File: config.mk
export PLATFORM = asap7
export DESIGN_NAME = lc3_mem_arbiter_flat
export DESIGN_NICKNAME = d
export VERILOG_FILES = /design/src/rtl/lc3_arb_pkg.sv /design/src/rtl/lc3_mem_arbiter_if.sv /design/src/rtl/lc3_arb_pick.sv /design/src/rtl/lc3_mem_arbiter.sv /design/src/flat_wrapper.sv
export SDC_FILE = /design/constraint.sdc
export NUM_CORES = 1
export LEC_CHECK = 0
export BUFFER_PORTS_ARGS = -buffer_cell BUFx2_ASAP7_75t_R
export CAP_MARGIN = 20
export CORE_MARGIN = 0.5
export CORE_UTILIZATION = 35
export CORNER = BC
export CTS_CLUSTER_SIZE = 16
export DETAILED_ROUTE_END_ITERATION = 10
export GPL_TIMING_DRIVEN = 0
export REMOVE_ABC_BUFFERS = 1
export SLEW_MARGIN = 15
export SYNTH_ARGS = -nofsm -noshare
export SYNTH_HDL_FRONTEND = slang
export SYNTH_SLANG_ARGS = --single-unit
File: constraint.sdc
# times in ps, capacitances in fF
create_clock -name clk -period 215 [get_ports clk]
set_input_delay 43 -clock clk [delete_from_list [all_inputs] [get_ports clk]]
set_output_delay 43 -clock clk [all_outputs]
set_load 1 [all_outputs]
File: src/rtl/lc3_arb_pkg.sv
// lc3_arb_pkg: shared types and constants for the LC-3 memory arbiter.
//   arb_state_t : arbiter FSM states (IDLE, ACCESS)
//   arb_owner_t : which requester owns the memory port (OWN_IF, OWN_D)
//   CNT_W       : width of the per-access wait counter
// Optional feature macro used by the arbiter files: LC3_ARB_RR_EN.
package lc3_arb_pkg;
  typedef enum logic {IDLE, ACCESS} arb_state_t;
  typedef enum logic {OWN_IF, OWN_D} arb_owner_t;
  localparam int unsigned CNT_W = 3;
endpackage

File: src/rtl/lc3_mem_arbiter_if.sv
// lc3_mem_arbiter_if: bundle of the two requester handshakes and the
// shared memory port.
//   master : core/memory environment (drives requests and mem_rdata)
//   slave  : the arbiter (drives grants, read responses and mem_* outputs)
interface lc3_mem_arbiter_if #(
  parameter int unsigned ADDR_W = 16,
  parameter int unsigned DATA_W = 16
);
  logic              if_req;
  logic [ADDR_W-1:0] if_addr;
  logic              if_gnt;
  logic              if_rvalid;
  logic [DATA_W-1:0] if_rdata;
  logic              d_req;
  logic              d_we;
  logic [ADDR_W-1:0] d_addr;
  logic [DATA_W-1:0] d_wdata;
  logic              d_gnt;
  logic              d_rvalid;
  logic [DATA_W-1:0] d_rdata;
  logic [ADDR_W-1:0] mem_addr;
  logic [DATA_W-1:0] mem_wdata;
  logic              mem_we;
  logic [DATA_W-1:0] mem_rdata;

  modport master (
    output if_req, if_addr, d_req, d_we, d_addr, d_wdata, mem_rdata,
    input  if_gnt, if_rvalid, if_rdata, d_gnt, d_rvalid, d_rdata,
           mem_addr, mem_wdata, mem_we
  );

  modport slave (
    input  if_req, if_addr, d_req, d_we, d_addr, d_wdata, mem_rdata,
    output if_gnt, if_rvalid, if_rdata, d_gnt, d_rvalid, d_rdata,
           mem_addr, mem_wdata, mem_we
  );
endinterface

File: src/rtl/lc3_arb_pick.sv
// lc3_arb_pick: combinational winner selection between fetch and data.
//   if_req, d_req : pending requests
//   last_owner    : most recent winner (only with LC3_ARB_RR_EN)
//   gnt           : one-hot winner, gnt[0] = IF, gnt[1] = D
// Default build: data always beats fetch. With LC3_ARB_RR_EN defined a tie
// goes to the requester that did not win most recently.
module lc3_arb_pick
  import lc3_arb_pkg::*;
(
  input  logic       if_req,
  input  logic       d_req,
`ifdef LC3_ARB_RR_EN
  input  arb_owner_t last_owner,
`endif
  output logic [1:0] gnt
);

  always_comb begin
    gnt = '0;
    if (d_req && if_req) begin
`ifdef LC3_ARB_RR_EN
      if (last_owner == OWN_D) gnt = 2'b01;
      else                     gnt = 2'b10;
`else
      gnt = 2'b10;
`endif
    end else if (d_req) begin
      gnt = 2'b10;
    end else if (if_req) begin
      gnt = 2'b01;
    end
  end

endmodule

File: src/rtl/lc3_mem_arbiter.sv
// lc3_mem_arbiter: shares the single LC-3 memory port between instruction
// fetch (IF) and load/store (D). One access at a time; the port is held for
// MEM_LAT cycles, then the owner receives an rvalid pulse with read data
// (0 for a store acknowledge).
//   clk   : system clock (posedge)
//   reset : synchronous, active-low
//   bus   : lc3_mem_arbiter_if.slave (requests, grants, responses, mem port)
// Optional feature: LC3_ARB_RR_EN selects round-robin tie-breaking.
module lc3_mem_arbiter
  import lc3_arb_pkg::*;
#(
  parameter int unsigned ADDR_W  = 16,
  parameter int unsigned DATA_W  = 16,
  parameter int unsigned MEM_LAT = 2
) (
  input logic               clk,
  input logic               reset,
  lc3_mem_arbiter_if.slave  bus
);

  arb_state_t        state, state_nxt;
  arb_owner_t        owner;
  logic [CNT_W-1:0]  cnt;
  logic [1:0]        pick_gnt;
  logic              gnt_if, gnt_d;
  logic [ADDR_W-1:0] mem_addr;
  logic [DATA_W-1:0] mem_wdata;
  logic              mem_we;
  logic [DATA_W-1:0] if_rdata, d_rdata;
  logic              if_rvalid, d_rvalid;
`ifdef LC3_ARB_RR_EN
  arb_owner_t        last_owner;
`endif

  lc3_arb_pick u_pick (
    .if_req     (bus.if_req),
    .d_req      (bus.d_req),
`ifdef LC3_ARB_RR_EN
    .last_owner (last_owner),
`endif
    .gnt        (pick_gnt)
  );

  always_ff @(posedge clk) begin
    if (!reset) state <= IDLE;
    else        state <= state_nxt;
  end

  // Grants are only offered from IDLE and are suppressed during reset.
  always_comb begin
    state_nxt = state;
    gnt_if    = 1'b0;
    gnt_d     = 1'b0;
    case (state)
      IDLE: begin
        if (reset) begin
          gnt_if = pick_gnt[0];
          gnt_d  = pick_gnt[1];
          if (|pick_gnt) state_nxt = ACCESS;
        end
      end
      ACCESS: begin
        if (cnt == '0) state_nxt = IDLE;
      end
      default: state_nxt = IDLE;
    endcase
  end

  always_ff @(posedge clk) begin
    if (!reset) begin
      owner     <= OWN_IF;
      cnt       <= '0;
      mem_addr  <= '0;
      mem_wdata <= '0;
      mem_we    <= 1'b0;
      if_rdata  <= '0;
      d_rdata   <= '0;
      if_rvalid <= 1'b0;
      d_rvalid  <= 1'b0;
`ifdef LC3_ARB_RR_EN
      last_owner <= OWN_IF;
`endif
    end else begin
      if_rvalid <= 1'b0;
      d_rvalid  <= 1'b0;
      case (state)
        IDLE: begin
          if (gnt_d) begin
            mem_addr  <= bus.d_addr;
            mem_wdata <= bus.d_wdata;
            mem_we    <= bus.d_we;
            owner     <= OWN_D;
            cnt       <= CNT_W'(MEM_LAT - 1);
`ifdef LC3_ARB_RR_EN
            last_owner <= OWN_D;
`endif
          end else if (gnt_if) begin
            mem_addr  <= bus.if_addr;
            mem_wdata <= '0;
            mem_we    <= 1'b0;
            owner     <= OWN_IF;
            cnt       <= CNT_W'(MEM_LAT - 1);
`ifdef LC3_ARB_RR_EN
            last_owner <= OWN_IF;
`endif
          end else begin
            mem_we <= 1'b0;
          end
        end
        ACCESS: begin
          if (cnt == '0) begin
            mem_we <= 1'b0;
            // mem_we is still held here, so it identifies a store ack.
            if (owner == OWN_D) begin
              d_rdata  <= mem_we ? '0 : bus.mem_rdata;
              d_rvalid <= 1'b1;
            end else begin
              if_rdata  <= bus.mem_rdata;
              if_rvalid <= 1'b1;
            end
          end else begin
            cnt <= cnt - CNT_W'(1);
          end
        end
        default: ;
      endcase
    end
  end

  assign bus.if_gnt    = gnt_if;
  assign bus.d_gnt     = gnt_d;
  assign bus.mem_addr  = mem_addr;
  assign bus.mem_wdata = mem_wdata;
  assign bus.mem_we    = mem_we;
  assign bus.if_rdata  = if_rdata;
  assign bus.d_rdata   = d_rdata;
  assign bus.if_rvalid = if_rvalid;
  assign bus.d_rvalid  = d_rvalid;

endmodule

File: src/flat_wrapper.sv
// flat-port wrapper written by rule: the top's interface ports become plain ports
module lc3_mem_arbiter_flat import lc3_arb_pkg::*;
#(
  parameter int unsigned ADDR_W  = 16,
  parameter int unsigned DATA_W  = 16,
  parameter int unsigned MEM_LAT = 2
)
  (clk, reset, bus_if_req, bus_if_addr, bus_d_req, bus_d_we, bus_d_addr, bus_d_wdata, bus_mem_rdata, bus_if_gnt, bus_if_rvalid, bus_if_rdata, bus_d_gnt, bus_d_rvalid, bus_d_rdata, bus_mem_addr, bus_mem_wdata, bus_mem_we);
  lc3_mem_arbiter_if #(.ADDR_W(ADDR_W), .DATA_W(DATA_W)) bus_i ();
  input logic clk;
  input logic reset;
  input wire logic [$bits(bus_i.if_req)-1:0] bus_if_req;
  input wire logic [$bits(bus_i.if_addr)-1:0] bus_if_addr;
  input wire logic [$bits(bus_i.d_req)-1:0] bus_d_req;
  input wire logic [$bits(bus_i.d_we)-1:0] bus_d_we;
  input wire logic [$bits(bus_i.d_addr)-1:0] bus_d_addr;
  input wire logic [$bits(bus_i.d_wdata)-1:0] bus_d_wdata;
  input wire logic [$bits(bus_i.mem_rdata)-1:0] bus_mem_rdata;
  output wire logic [$bits(bus_i.if_gnt)-1:0] bus_if_gnt;
  output wire logic [$bits(bus_i.if_rvalid)-1:0] bus_if_rvalid;
  output wire logic [$bits(bus_i.if_rdata)-1:0] bus_if_rdata;
  output wire logic [$bits(bus_i.d_gnt)-1:0] bus_d_gnt;
  output wire logic [$bits(bus_i.d_rvalid)-1:0] bus_d_rvalid;
  output wire logic [$bits(bus_i.d_rdata)-1:0] bus_d_rdata;
  output wire logic [$bits(bus_i.mem_addr)-1:0] bus_mem_addr;
  output wire logic [$bits(bus_i.mem_wdata)-1:0] bus_mem_wdata;
  output wire logic [$bits(bus_i.mem_we)-1:0] bus_mem_we;
  assign bus_i.if_req = bus_if_req;
  assign bus_i.if_addr = bus_if_addr;
  assign bus_i.d_req = bus_d_req;
  assign bus_i.d_we = bus_d_we;
  assign bus_i.d_addr = bus_d_addr;
  assign bus_i.d_wdata = bus_d_wdata;
  assign bus_i.mem_rdata = bus_mem_rdata;
  assign bus_if_gnt = bus_i.if_gnt;
  assign bus_if_rvalid = bus_i.if_rvalid;
  assign bus_if_rdata = bus_i.if_rdata;
  assign bus_d_gnt = bus_i.d_gnt;
  assign bus_d_rvalid = bus_i.d_rvalid;
  assign bus_d_rdata = bus_i.d_rdata;
  assign bus_mem_addr = bus_i.mem_addr;
  assign bus_mem_wdata = bus_i.mem_wdata;
  assign bus_mem_we = bus_i.mem_we;
  lc3_mem_arbiter #(.ADDR_W(ADDR_W), .DATA_W(DATA_W), .MEM_LAT(MEM_LAT)) u_core (.clk(clk), .reset(reset), .bus(bus_i));
endmodule
* After elaboration in Yosys (flattened, before gate mapping) *
Index checks and enable logic that the tools add are counted.
W data, S select, Z words.

operators by class
  add/sub/neg operators = 1
  bitwise gates (word level) = 2
  equal/unequal tests = 3
  muxes and demuxes = 26
  reductions and logical operators = 9

operators by type and width
  cell                   number
  $mux W16               5
  $mux W1                13
  $mux W3                3
  $reduce_and A3 Y1      3
  $pmux W3 S2            1
  $mux W2                2
  $ne A2 B2 Y1 const B   2
  $pmux W1 S2            2
  $reduce_and A2 Y1      2
  $logic_not A3 Y1       1
  $ne A3 B3 Y1 const B   1
  $sub A3 B1 Y3 const B  1
  $not A1 Y1             2
  $reduce_bool A2 Y1     1
  $reduce_or A2 Y1       1
  $logic_and A1 B1 Y1    1

storage, ports and cells
  bits of input ports = 69
  flip-flop bits (word level) = 72
  word-level logic and storage cells = 51

* Depth between registers and ports, before layout *
Gate-level depths: netlist of the first run.

  depth in word-level cells = 8
  depth in mapped cells = 6
  depth with buffers taken out = 3

* Hierarchy *
From an unflattened synthesis of the first run, not the netlist that was laid out.

second synthesis, totals
  cells, all modules = 387
  area, all modules = 48.624 um2

by module, submodules not included
  module           area each (um2)  cells an instance  seq. area each (um2)  instances
  lc3_mem_arbiter  48.347           384                20.995                1
  lc3_arb_pick     0.277            3                  0.000                 1

* Least setup slack after synthesis of the first run *
Ideal clock, no wire load.

  kind = reg-to-reg
  start = reg u_core.cnt[0]
  end = reg u_core.if_rdata[14] (netlist: u_core.bus.if_rdata[14])
  stages on the path, launching flop included = 5
  slack = 53.8 ps
  setup time = 15.2 ps
  required time = 199.8 ps
  period minus slack after synthesis = 161.2 ps
  arrival = 146.0 ps
  path through = DFFHQNx1 AND3x4 AND3x4 BUFx3 OA211x2

between the ends
  word-level cells in the longest chain between the ends = 2

RTL lines
  element                             RTL line                source
  start, declared                     lc3_mem_arbiter.sv:23   logic [CNT_W-1:0] cnt;
  start signal, assigned              lc3_mem_arbiter.sv:93   cnt <= CNT_W'(MEM_LAT - 1);
  start signal, assigned              lc3_mem_arbiter.sv:102  cnt <= CNT_W'(MEM_LAT - 1);
  start signal, assigned              lc3_mem_arbiter.sv:122  cnt <= cnt - CNT_W'(1);
  $logic_not A3 Y1                    lc3_mem_arbiter.sv:111  if (cnt == '0) begin
  $reduce_and A3 Y1 (no source line)  --
  end signal, assigned                lc3_mem_arbiter.sv:118  if_rdata <= bus.mem_rdata;
  end, declared                       lc3_mem_arbiter.sv:29   logic [DATA_W-1:0] if_rdata, d_rdata;

No other way between the ends.
A chain may end at the register's enable or synchronous reset.

* Final worst setup path of the first run *
  start = in reset
  end = out bus_d_gnt

between the ends
  word-level cells in the longest chain between the ends = 2

RTL lines
  element          RTL line               source
  start, declared  flat_wrapper.sv:11     input logic reset;
  $mux W1          lc3_mem_arbiter.sv:56  if (reset) begin
  $mux W1          lc3_mem_arbiter.sv:54  case (state)
  end, declared    flat_wrapper.sv:22     output wire logic [$bits(bus_i.d_gnt)-1:0] bus_d_gnt;

No other way between the ends.

==> results of run 1 <==
==> where the power goes <==
part | switching (mW) | internal, mW | total (mW)
clock | 0.180 | 0.184 | 0.364
sequential | 0.0138 | 0.545 | 0.559
combinational | 0.118 | 0.119 | 0.237
==> state kept, by name (all words and copies together), names as in the netlist, 3 cells and up <==
name / flops
u_core.bus.d_rdata: 16
u_core.bus.if_rdata: 16
u_core.bus.mem_addr: 16
u_core.bus.mem_wdata: 16
u_core.cnt: 3
==> path summary, 6_finish.rpt <==
check | end | slack, ps | cells past startpoint
worst max register to register | u_core.bus.mem_addr[15] | 9 | 5
worst min register to register | u_core.bus.mem_addr[15] | 44 | 2
worst min-delay path | u_core.bus.mem_wdata[7] | 8 | 2
worst max-delay path | bus_d_gnt | 5 | 5
==> what timing repair did <==
action / CTS / global route
resized for setup: 6 / 2
cloned: 1 / 0
setup buffers: 5 / 0
pin swaps: 1 / 0
setup endpoints to repair: 73 / 2
==> routing by layer <==
metal | vias to the layer above | global-route usage [%]
M1 | 1592 | -
M2 | 2046 | 18.5
M3 | 225 | 15.5
M4 | 104 | 2.90
M5 | 0 | 4.27
M6 | 0 | 0
M7 | - | 0
==> layout by cell type, fill, tap and decap left out, types with 2 or more instances in the layout <==
master    synthesis  routed
AND3x1           18      18
AND2x2           24      24
OR4x1            16      16
AND3x4            2       2
AO21x1           33      33
OAI22x1           4       4
AOI21x1           3       3
AND4x1           32      32
BUFx16f           0       2
OA21x2           33      33
OR3x1             3       3
OAI21x1           3       3
BUFx4             0       9
AO32x1           12      12
BUFx6f            4       2
NAND3x2           1       2
INVx1            77      76
BUFx2            22     137
BUFx3             6       2
BUFx4f            5       6
DFFHQNx1         72      71
OA211x2          17      17
INVx3             0       2
NAND2x1           2       2
==> layout make-up <==
| cell class | instances | area share [%] |
|---|---|---|
| Inverter | 78 | 5.60 |
| Clock buffer | 15 | 2.74 |
| Timing Repair Buffer | 144 | 18.3 |
| Tap cell | 86 | 4.07 |
| Multi-Input combinational cell | 210 | 35.1 |
| Clock inverter | 1 | 0.118 |
| Sequential cell | 72 | 34.1 |
==> cells by family after synthesis <==
kind of cell    share of synthesized area (%)
buf+inv                                  13.7
compound gates                           22.8
simple gates                             20.7
flops                                    42.8
==> per-stage QoR <==
step	hold WS [ps]	power (mW)	setup TNS [ps]	util, %
2_1_floorplan	41.8	0.711	-2460	-
3_3_place_gp	43.1	0.805	-6856	42.6
3_5_place_dp	43.7	0.808	-5833	43.1
4_1_cts	5.41	1.17	0	45.1
5_1_grt	3.86	1.19	0	45.1
6_report	7.59	1.16	0	45.1
==> results.md, run 1 <==
- Final setup viols: 0
- Fmax: 4760 MHz
- Final Slew Violations: 0
- CP Capture Type: output pin
- Dominant cells by area after synthesis: DFFHQNx1 43%, INVx1 6.9%, OA21x2 6.9%, AND4x1 6.7%, AO21x1 5.9%
- Worst-path fanout max: just over 40
- Synth unique cells: 28
- YS warnings: 1
- Fraction of layout cells with a size suffix above 1: 47.1%
- FF+latch count, synth: slightly above 70
- Fillcell total: 759
- Total of max-cap violations: 0
- Final hold violation count: 0
- RSZ-0062 raised after global routing: false
- Synth top cells by count: 77 x INVx1, 72 x DFFHQNx1, 33 x AO21x1, 33 x OA21x2, 32 x AND4x1
- Worst setup margin: 4.94 ps
- Biggest cell delay along the critical path: roughly 26 ps
- Pwr Density: 18800 nW/um2
- Core area: 137 um2
- HP Start: bus_d_wdata[7]
- Htree depth: 3
- Gr ovfl total: 0
- CTS root buf: BUFx4
- Finished Layout Cells: 606
- CP Cell Sequence: BUFx4f, BUFx16f, NAND3x2, INVx3, BUFx2
- Peak supply drop: 4.47 mV
- WL M4: 87 um
- CTS Sinks: 72
- WL/cell: 1.87 um
- Critical R2R Launch: u_core.state
- HPWL after DPL: approximately 750 um
- Cell area after synthesis: 49.1 um2
- Leak: 38.8 nW
- Placer Congestion: 0.544
- Die width: ~13 um
- Num rows: 43
- Tcrit/Tclk final: 97.7%
- First-pass GRT wire length: 1740 um
- Share of the synthesized area in the top cell type: 42.8%
- Pin count of the biggest net entering global routing: 42
- Via/cell ratio: 6.55
- Total CTS buffers: 9
- CTS tree: done
- Primary FF master, synth: DFFHQNx1
- Synth async-reset ratio: 0%
- Synthesized instance count: 396
- CP Buf/Inv Count: 4
- DR vias: 3967
- Initial drt markers: approximately 40
- Post-synthesis sequential area ratio: 42.8%
- Worst skew pair latency: about 46 ps
- Final #Nets: 584
- Mean Syn Cell Area: 0.124 um2
- Slowest cell on crit path: BUFx16f
- DP Area: 58.9 um2
- Detail Route Antenna Nets: 0
- Fin crit period: 210 ps
- Worst setup path start: reset
- GRT Total Usage: 8.35%
- Setup CP Type: primary input to output pin
- Vias in the first global route: a little under 4000
- PortBufs: 137
- Total Wirelength: 1140 um
- Register area: 21.0 um2
- Placed Cells: 584
- M3 wire length: 511 um
- I/O pins: 138
- Post-synth top area cell: DFFHQNx1
- CP required: ~170 ps
- DRT Pass-1 Iters: 3
- Synth-to-Final Area Change: 25.6%
- Die area: 165 um2
- Pre-CTS setup slack: -165 ps
- Design Area, Final: 61.7 um2
- Status: complete, no violations
- Inserted Diodes: 0
- Top Layer Used: M5
- Max Clock Skew: 2.50 ps
- Worst min path class: primary input to flip-flop
- DRC violations left: 0
- Height of the die: about 13 um
- Hold buffers post-CTS: 0
- Max_slew headroom: between 40% and 50%
- Starting density of the core: 35.9%
- Family with the most delay on the worst path: buffers and inverters
- Clock Path Buffers: 2
- Most frequent cell after synthesis: INVx1
- Clock slew at reported path FFs: ~17 ps
- Worst Path Arrival: 167 ps
- Slew @ Worst Pin: 168 ps
- DRT M2 WL: roughly 460 um
- Multi-input combinational cell area: about 22 um2
- Crit start category: primary input
No activity file was read; power rests on OpenSTA's default activity.
==> run 2: changes to the inputs <==
--- a/config.mk
+++ b/config.mk
@@ -14,7 +14,6 @@
 export DETAILED_ROUTE_END_ITERATION = 10
 export GPL_TIMING_DRIVEN = 0
 export REMOVE_ABC_BUFFERS = 1
-export SLEW_MARGIN = 15
 export SYNTH_ARGS = -nofsm -noshare
 export SYNTH_HDL_FRONTEND = slang
 export SYNTH_SLANG_ARGS = --single-unit
==> constraint.sdc (replaced) <==
# times in ps, capacitances in fF
create_clock -name clk -period 181 [get_ports clk]
set_input_delay 36.2 -clock clk [delete_from_list [all_inputs] [get_ports clk]]
set_output_delay 36.2 -clock clk [all_outputs]
set_load 1 [all_outputs]
==> run 2 against run 1 <==
The run now ends with setup timing unresolved; combinational power rose by 25%; total power rose by 17%; non-clock buffer count rose by 17; die area did not move; worst setup slack got worse by 20 ps; via count rose by 2.8%; first-iteration DRC count rose by 100%; critical path type unchanged; largest cell class unchanged.
==> results.md, run 2 (synthesis gave the netlist of run 1 again) <==
- Status: finished with violations
- Failing checks: setup timing
- Final #Nets: 602 (+3.1%)
- DRT M2 WL: 457 um (unchanged)
- Worst setup margin: -14.8 ps (-19.7 ps)
- Placed Cells: 583 (-0.17%)
- Max Clock Skew: 2.60 ps (+0.103 ps)
- Top Layer Used: M5
- CTS root buf: BUFx4
- Worst Path Arrival: 160 ps (-7 ps)
- Family with the most delay on the worst path: buffers and inverters
- Fin crit period: 196 ps
- Core area: 137 um2 (unchanged)
- CTS Sinks: 72 (unchanged)
- Height of the die: 12.8 um (unchanged)
- Pre-CTS setup slack: -191 ps (-26.0 ps)
- I/O pins: 138 (unchanged)
- Inserted Diodes: 0 (unchanged)
- Fmax: between 5000 and 6000 MHz
- Detail Route Antenna Nets: 0 (unchanged)
- Final setup viols: 17 (+17)
- DRC violations left: 0 (unchanged)
- WHS: 5.74 ps (-1.84 ps)
- Total Wirelength: 1160 um (+2.3%)
- GRT Total Usage: 8.50% (+0.15 points)
- DRT Pass-1 Iters: 3 (unchanged)
- HPWL after DPL: 738 um (-1.4%)
- Clock slew at reported path FFs: 17 ps (about the same)
- Placer Congestion: 0.544 (unchanged)
- M3 wire length: 541 um (+5.9%)
- Slowest cell on crit path: BUFx16f
- Peak supply drop: 5.61 mV (+25%)
- WL/cell: 1.86 um (-0.66%)
- Die area: 165 um2 (unchanged)
- RSZ-0062 raised after global routing: true
- CP Capture Type: output pin
- Starting density of the core: 35.9% (unchanged)
- Pwr Density: 21500 nW/um2 (+14%)
- Fraction of layout cells with a size suffix above 1: 49.3% (+2.1 points)
- Finished Layout Cells: 624 (+3.0%)
- CTS tree: done
- Crit start category: primary input
- Pin count of the biggest net entering global routing: 55 (+31%)
- CP required: 145 ps (-27 ps)
- Total CTS buffers: 9 (unchanged)
- Clock Path Buffers: 2 (unchanged)
- Via/cell ratio: 6.53 (-0.19%)
- Biggest cell delay along the critical path: 27 ps (about the same)
- Max_slew headroom: 67.6% (+20 points)
- Worst min path class: primary input to flip-flop
- CP Cell Sequence: BUFx6f, BUFx16f, AND2x4, AND3x1, BUFx3
- CP Buf/Inv Count: 3 (-1)
- Fillcell total: 750 (-1.2%)
- Post-Route Utilization: 46.0% (+0.93 points)
- Final Slew Violations: 0 (unchanged)
- Htree depth: 3 (unchanged)
- Initial drt markers: 82 (+100%)
- Worst-path fanout max: 54 (+32%)
- Commonest non-fill, non-tap cells in the layout: 148 x BUFx2, 75 x INVx1, 70 x DFFHQNx1
- Worst skew pair latency: 47 ps (about the same)
- First-pass GRT wire length: 1770 um (+1.8%)
- Final hold violation count: 0 (unchanged)
- Vias in the first global route: 3924 (+2.0%)
- Die width: 12.8 um (unchanged)
- WL M4: 90 um (+3.4%)
- Setup CP Type: primary input to output pin
- DR vias: 4077 (+2.8%)
- PortBufs: 137 (unchanged)
- Slew @ Worst Pin: 104 ps (-63.8 ps)
- Gr ovfl total: 0 (unchanged)
- Leak: 39.9 nW (+2.8%)
- Synth-to-Final Area Change: 28.2%
- Tcrit/Tclk final: 108%
- Total of max-cap violations: 0 (unchanged)
- Commonest non-fill, non-tap cell in the layout: BUFx2
- Num rows: 43 (unchanged)
-- run 2: cell types whose count changed in the layout (fill, tap and decap cells not counted), moves of 2 or more --
| cell | delta |
|---|---|
| BUFx2 | +11 |
| BUFx3 | +7 |
| BUFx4f | -2 |
| BUFx6f | +2 |
-- run 2: final timing paths --
check	startpoint	endpoint	slack, ps	depth (start not counted)
setup / recovery	reset	bus_if_gnt	-15	5
hold reg to reg	u_core.bus.mem_addr[15]	u_core.bus.mem_addr[15]	44	2
hold / removal	bus_if_addr[15]	u_core.bus.mem_addr[15]	6	3
setup reg to reg	u_core.state	u_core.bus.mem_addr[15]	-9	5
-- run 2: final cells by class --
type	instances	area [um2]	share of cell area, %
multi-input combinational	211	21.8	34.7
clock buffer	14	1.41	2.25
timing repair buffer	161	12.5	19.8
sequential	72	21.0	33.4
inverter	78	3.54	5.63
tap	86	2.51	3.99
clock inverter	2	0.146	0.232
-- run 2: worst register-to-register path: stages (launching register included) --
cell and delay, ps:
DFFHQNx3 52, BUFx6f 16, BUFx3 22, OA211x2 52
OR3x1 29, OAI21x1 6
-- run 2: report_power, final --
part / internal (mW) / leakage, nW / switching, mW
sequential: 0.648 / 11.9 / 0.0150
clock: 0.178 / 1.13 / 0.217
combinational: 0.150 / 26.9 / 0.146
-- run 2: timing repair --
action                                  4_1_cts  5_1_grt
endpoints found under the hold margin        12        0
endpoints found under the setup margin       75       34
resized for setup                            19        3
setup buffers                                10        1
hold buffers                                 12        0
gates cloned                                  2        0
pin swaps                                     2        1
-- run 2: metrics by stage --
step / TNS [ps] / instance area [um2] / power, mW
2_1_floorplan: -4898 / 45.8 / 0.845
3_3_place_gp: -9080 / 58.3 / 0.956
3_5_place_dp: -8227 / 58.6 / 0.957
4_1_cts: -64.6 / 62.8 / 1.36
5_1_grt: -172 / 62.9 / 1.39
6_report: -99.5 / 62.9 / 1.35
-- run 2: per-layer routing --
layer | vias to the layer above | GRT usage [%]
M2 | 2094 | 18.4
M6 | 0 | 0
M1 | 1631 | -
M4 | 105 | 2.97
M5 | 0 | 3.92
M3 | 247 | 16.4
M7 | - | 0
==> run 3: changes to the inputs <==
==> constraint.sdc (replaced) <==
# times in ps, capacitances in fF
create_clock -name clk -period 181 [get_ports clk]
set_input_delay 18.1 -clock clk [delete_from_list [all_inputs] [get_ports clk]]
set_output_delay 18.1 -clock clk [all_outputs]
set_load 1 [all_outputs]
==> run 3 against run 2 <==
The run still ends with setup timing unresolved; core utilization increased by 1.7 points; worst setup slack improved by 14 ps; design area increased by 3.8%; sequential share of layout area decreased by 1.2 points; worst hold slack got worse by 1.0 ps; wire length unchanged; non-clock buffer count increased by 35; clock-buffer cell count unchanged; clock skew increased by 0.052 ps; register-to-register slack improved by 9 ps; critical endpoint unchanged; largest power group unchanged; highest routed layer unchanged.
==> results.md, run 3 (synthesis gave the netlist of run 1 again) <==
- Fraction of layout cells with a size suffix above 1: 52.3% (+3.0 points)
- Num rows: 43 (unchanged)
- Final Slew Violations: 0 (unchanged)
- Worst Path Arrival: 164 ps (+4 ps)
- Final #Nets: 636 (+5.6%)
- DR vias: 4174 (+2.4%)
- Initial drt markers: 67 (-18%)
- I/O pins: 138 (unchanged)
- Fillcell total: 731 (-2.5%)
- DRT Pass-1 Iters: 4 (+1)
- Vias in the first global route: 4034 (+2.8%)
- Starting density of the core: 35.9% (unchanged)
- PortBufs: 137 (unchanged)
- Status: finished with violations
- Logic pwr share: 22.6% (+0.7 points)
- Slew @ Worst Pin: 122 ps (+18.3 ps)
- Fmax: 5490 MHz (+7.5%)
- Leak: 41.2 nW (+3.3%)
- GRT Total Usage: 8.53% (+0.021 points)
- Die area: 165 um2 (unchanged)
- Worst setup margin: -1.18 ps (+13.6 ps)
- Peak supply drop: 5.69 mV (+1.5%)
- DRC violations left: 0 (unchanged)
- Detail Route Antenna Nets: 0 (unchanged)
- Pwr Density: 21000 nW/um2 (-2.6%)
- CTS root buf: BUFx4
- Total Wirelength: 1160 um (unchanged)
- Family with the most delay on the worst path: flip-flops
- Max Clock Skew: 2.65 ps (+0.0518 ps)
- Switching power share of the total: 27.8% (-0.095 points)
- Core area: 137 um2 (unchanged)
- Clock slew at reported path FFs: 18 ps (about the same)
- Design Area, Final: 65.3 um2 (+3.8%)
- Tcrit/Tclk final: 101% (-7.5 points)
- Fin crit period: 182 ps (-13.6 ps)
- Synth-to-Final Area Change: 33.0%
- Commonest non-fill, non-tap cell in the layout: BUFx2
- CP required: 163 ps (+18 ps)
- CP Capture Type: output pin
- Htree depth: 3 (unchanged)
- Placer Congestion: 0.544 (unchanged)
- CP Cell Sequence: BUFx6f, AND2x4, AND3x1, BUFx3
- Setup CP Type: flip-flop to output pin
- Total CTS buffers: 9 (unchanged)
- Via/cell ratio: 6.34 (-2.9%)
- Die width: 12.8 um (unchanged)
- Biggest cell delay along the critical path: 54 ps (+27 ps)
- Height of the die: 12.8 um (unchanged)
- Max_slew headroom: 61.8% (-5.7 points)
- WL/cell: 1.76 um (-5.2%)
- Net switching power: 0.381 mW (+0.75%)
- Clock power share: 28.9% (-0.3 points)
- RSZ-0062 raised after global routing: true
- Worst skew pair latency: 47 ps (about the same)
- CTS Sinks: 72 (unchanged)
- Worst-path fanout max: 5 (-91%)
- DP Area: 58.6 um2 (unchanged)
- First-pass GRT wire length: 1780 um (+0.28%)
- Failing checks: setup timing
- CTS tree: done
- Pin count of the biggest net entering global routing: 55 (unchanged)
- Commonest non-fill, non-tap cells in the layout: 185 x BUFx2, 75 x INVx1, 70 x DFFHQNx1
- Final setup viols: 6 (-11)
- Slowest cell on crit path: DFFHQNx3
- Gr ovfl total: 0 (unchanged)
- Crit start category: flip-flop
- Pre-CTS setup slack: -183 ps (+8.27 ps)
- Inserted Diodes: 0 (unchanged)
- Int Pwr: 0.987 mW (+1.2%)
- Clock Path Buffers: 2 (unchanged)
- HPWL after DPL: 738 um (unchanged)
- Total of max-cap violations: 0 (unchanged)
- CP Buf/Inv Count: 2 (-1)
- Final hold violation count: 0 (unchanged)
- Worst min path class: primary input to flip-flop
- Sequential share of power: 48.6% (-0.4 points)
[run 3: power groups by stage]
| stage | clock network [mW] | logic [mW] | registers (mW) |
|---|---|---|---|
| floorplan | 0 | 0.156 | 0.689 |
| global placement | 0 | 0.264 | 0.692 |
| detailed placement | 0 | 0.265 | 0.692 |
| CTS | 0.401 | 0.309 | 0.664 |
| global route | 0.422 | 0.322 | 0.665 |
| finish | 0.395 | 0.309 | 0.664 |
[run 3: cell type report]
class / instances / area [um2] / share of cell area, %
clock inverters: 2 / 0.146 / 0.223
clock buffers: 14 / 1.41 / 2.17
flip-flops and latches: 72 / 21.0 / 32.2
inverters: 78 / 3.50 / 5.36
multi-input cells: 210 / 21.7 / 33.3
well taps: 86 / 2.51 / 3.84
repair buffers: 196 / 15.0 / 22.9
[run 3: worst reg2reg max path, stage by stage (launching register included)]
cell and delay [ps]:
DFFHQNx3 56, BUFx6f 19, BUFx3 17, NAND3x1 42, AO21x1 25, OA21x2 16
[run 3: per-stage QoR]
stage	util (%)	cells	hold slack [ps]	TNS (ps)	power (mW)
final	47.8	658	4.73	-3.36	1.37
after global routing	47.8	658	1.90	-38.4	1.41
after CTS	47.7	658	2.98	-6.74	1.37
after detailed placement	42.9	583	32.7	-8189	0.957
after global placement	42.6	582	32.4	-8315	0.956
after floorplan	-	359	17.6	-4862	0.845
[run 3: worst paths after layout]
check                               start                       to  slack (ps)  cells past startpoint
hold reg to reg   u_core.bus.mem_addr[15]  u_core.bus.mem_addr[15]          44                      2
setup reg to reg             u_core.state   u_core.bus.mem_addr[8]        -0.9                      5
hold / removal           bus_mem_rdata[9]    u_core.bus.d_rdata[9]           5                      4
setup / recovery             u_core.state               bus_if_gnt          -1                      4
[run 3: what timing repair did]
action,CTS,global route
hold endpoints to repair,34,0
resized for setup,14,2
endpoints found under the setup margin,74,10
setup buffers,9,0
pin swaps,1,0
cloned,1,0
hold buffers,49,0
[run 3: per-layer routing]
layer / up-vias / wire, um / GRT usage [%]
M1: 1696 / - / -
M2: 2112 / 442 / 18.1
M3: 261 / 551 / 16.6
M4: 105 / 96 / 3.00
M5: 0 / 71 / 4.12
M6: 0 / 0 / 0
M7: - / 0 / 0
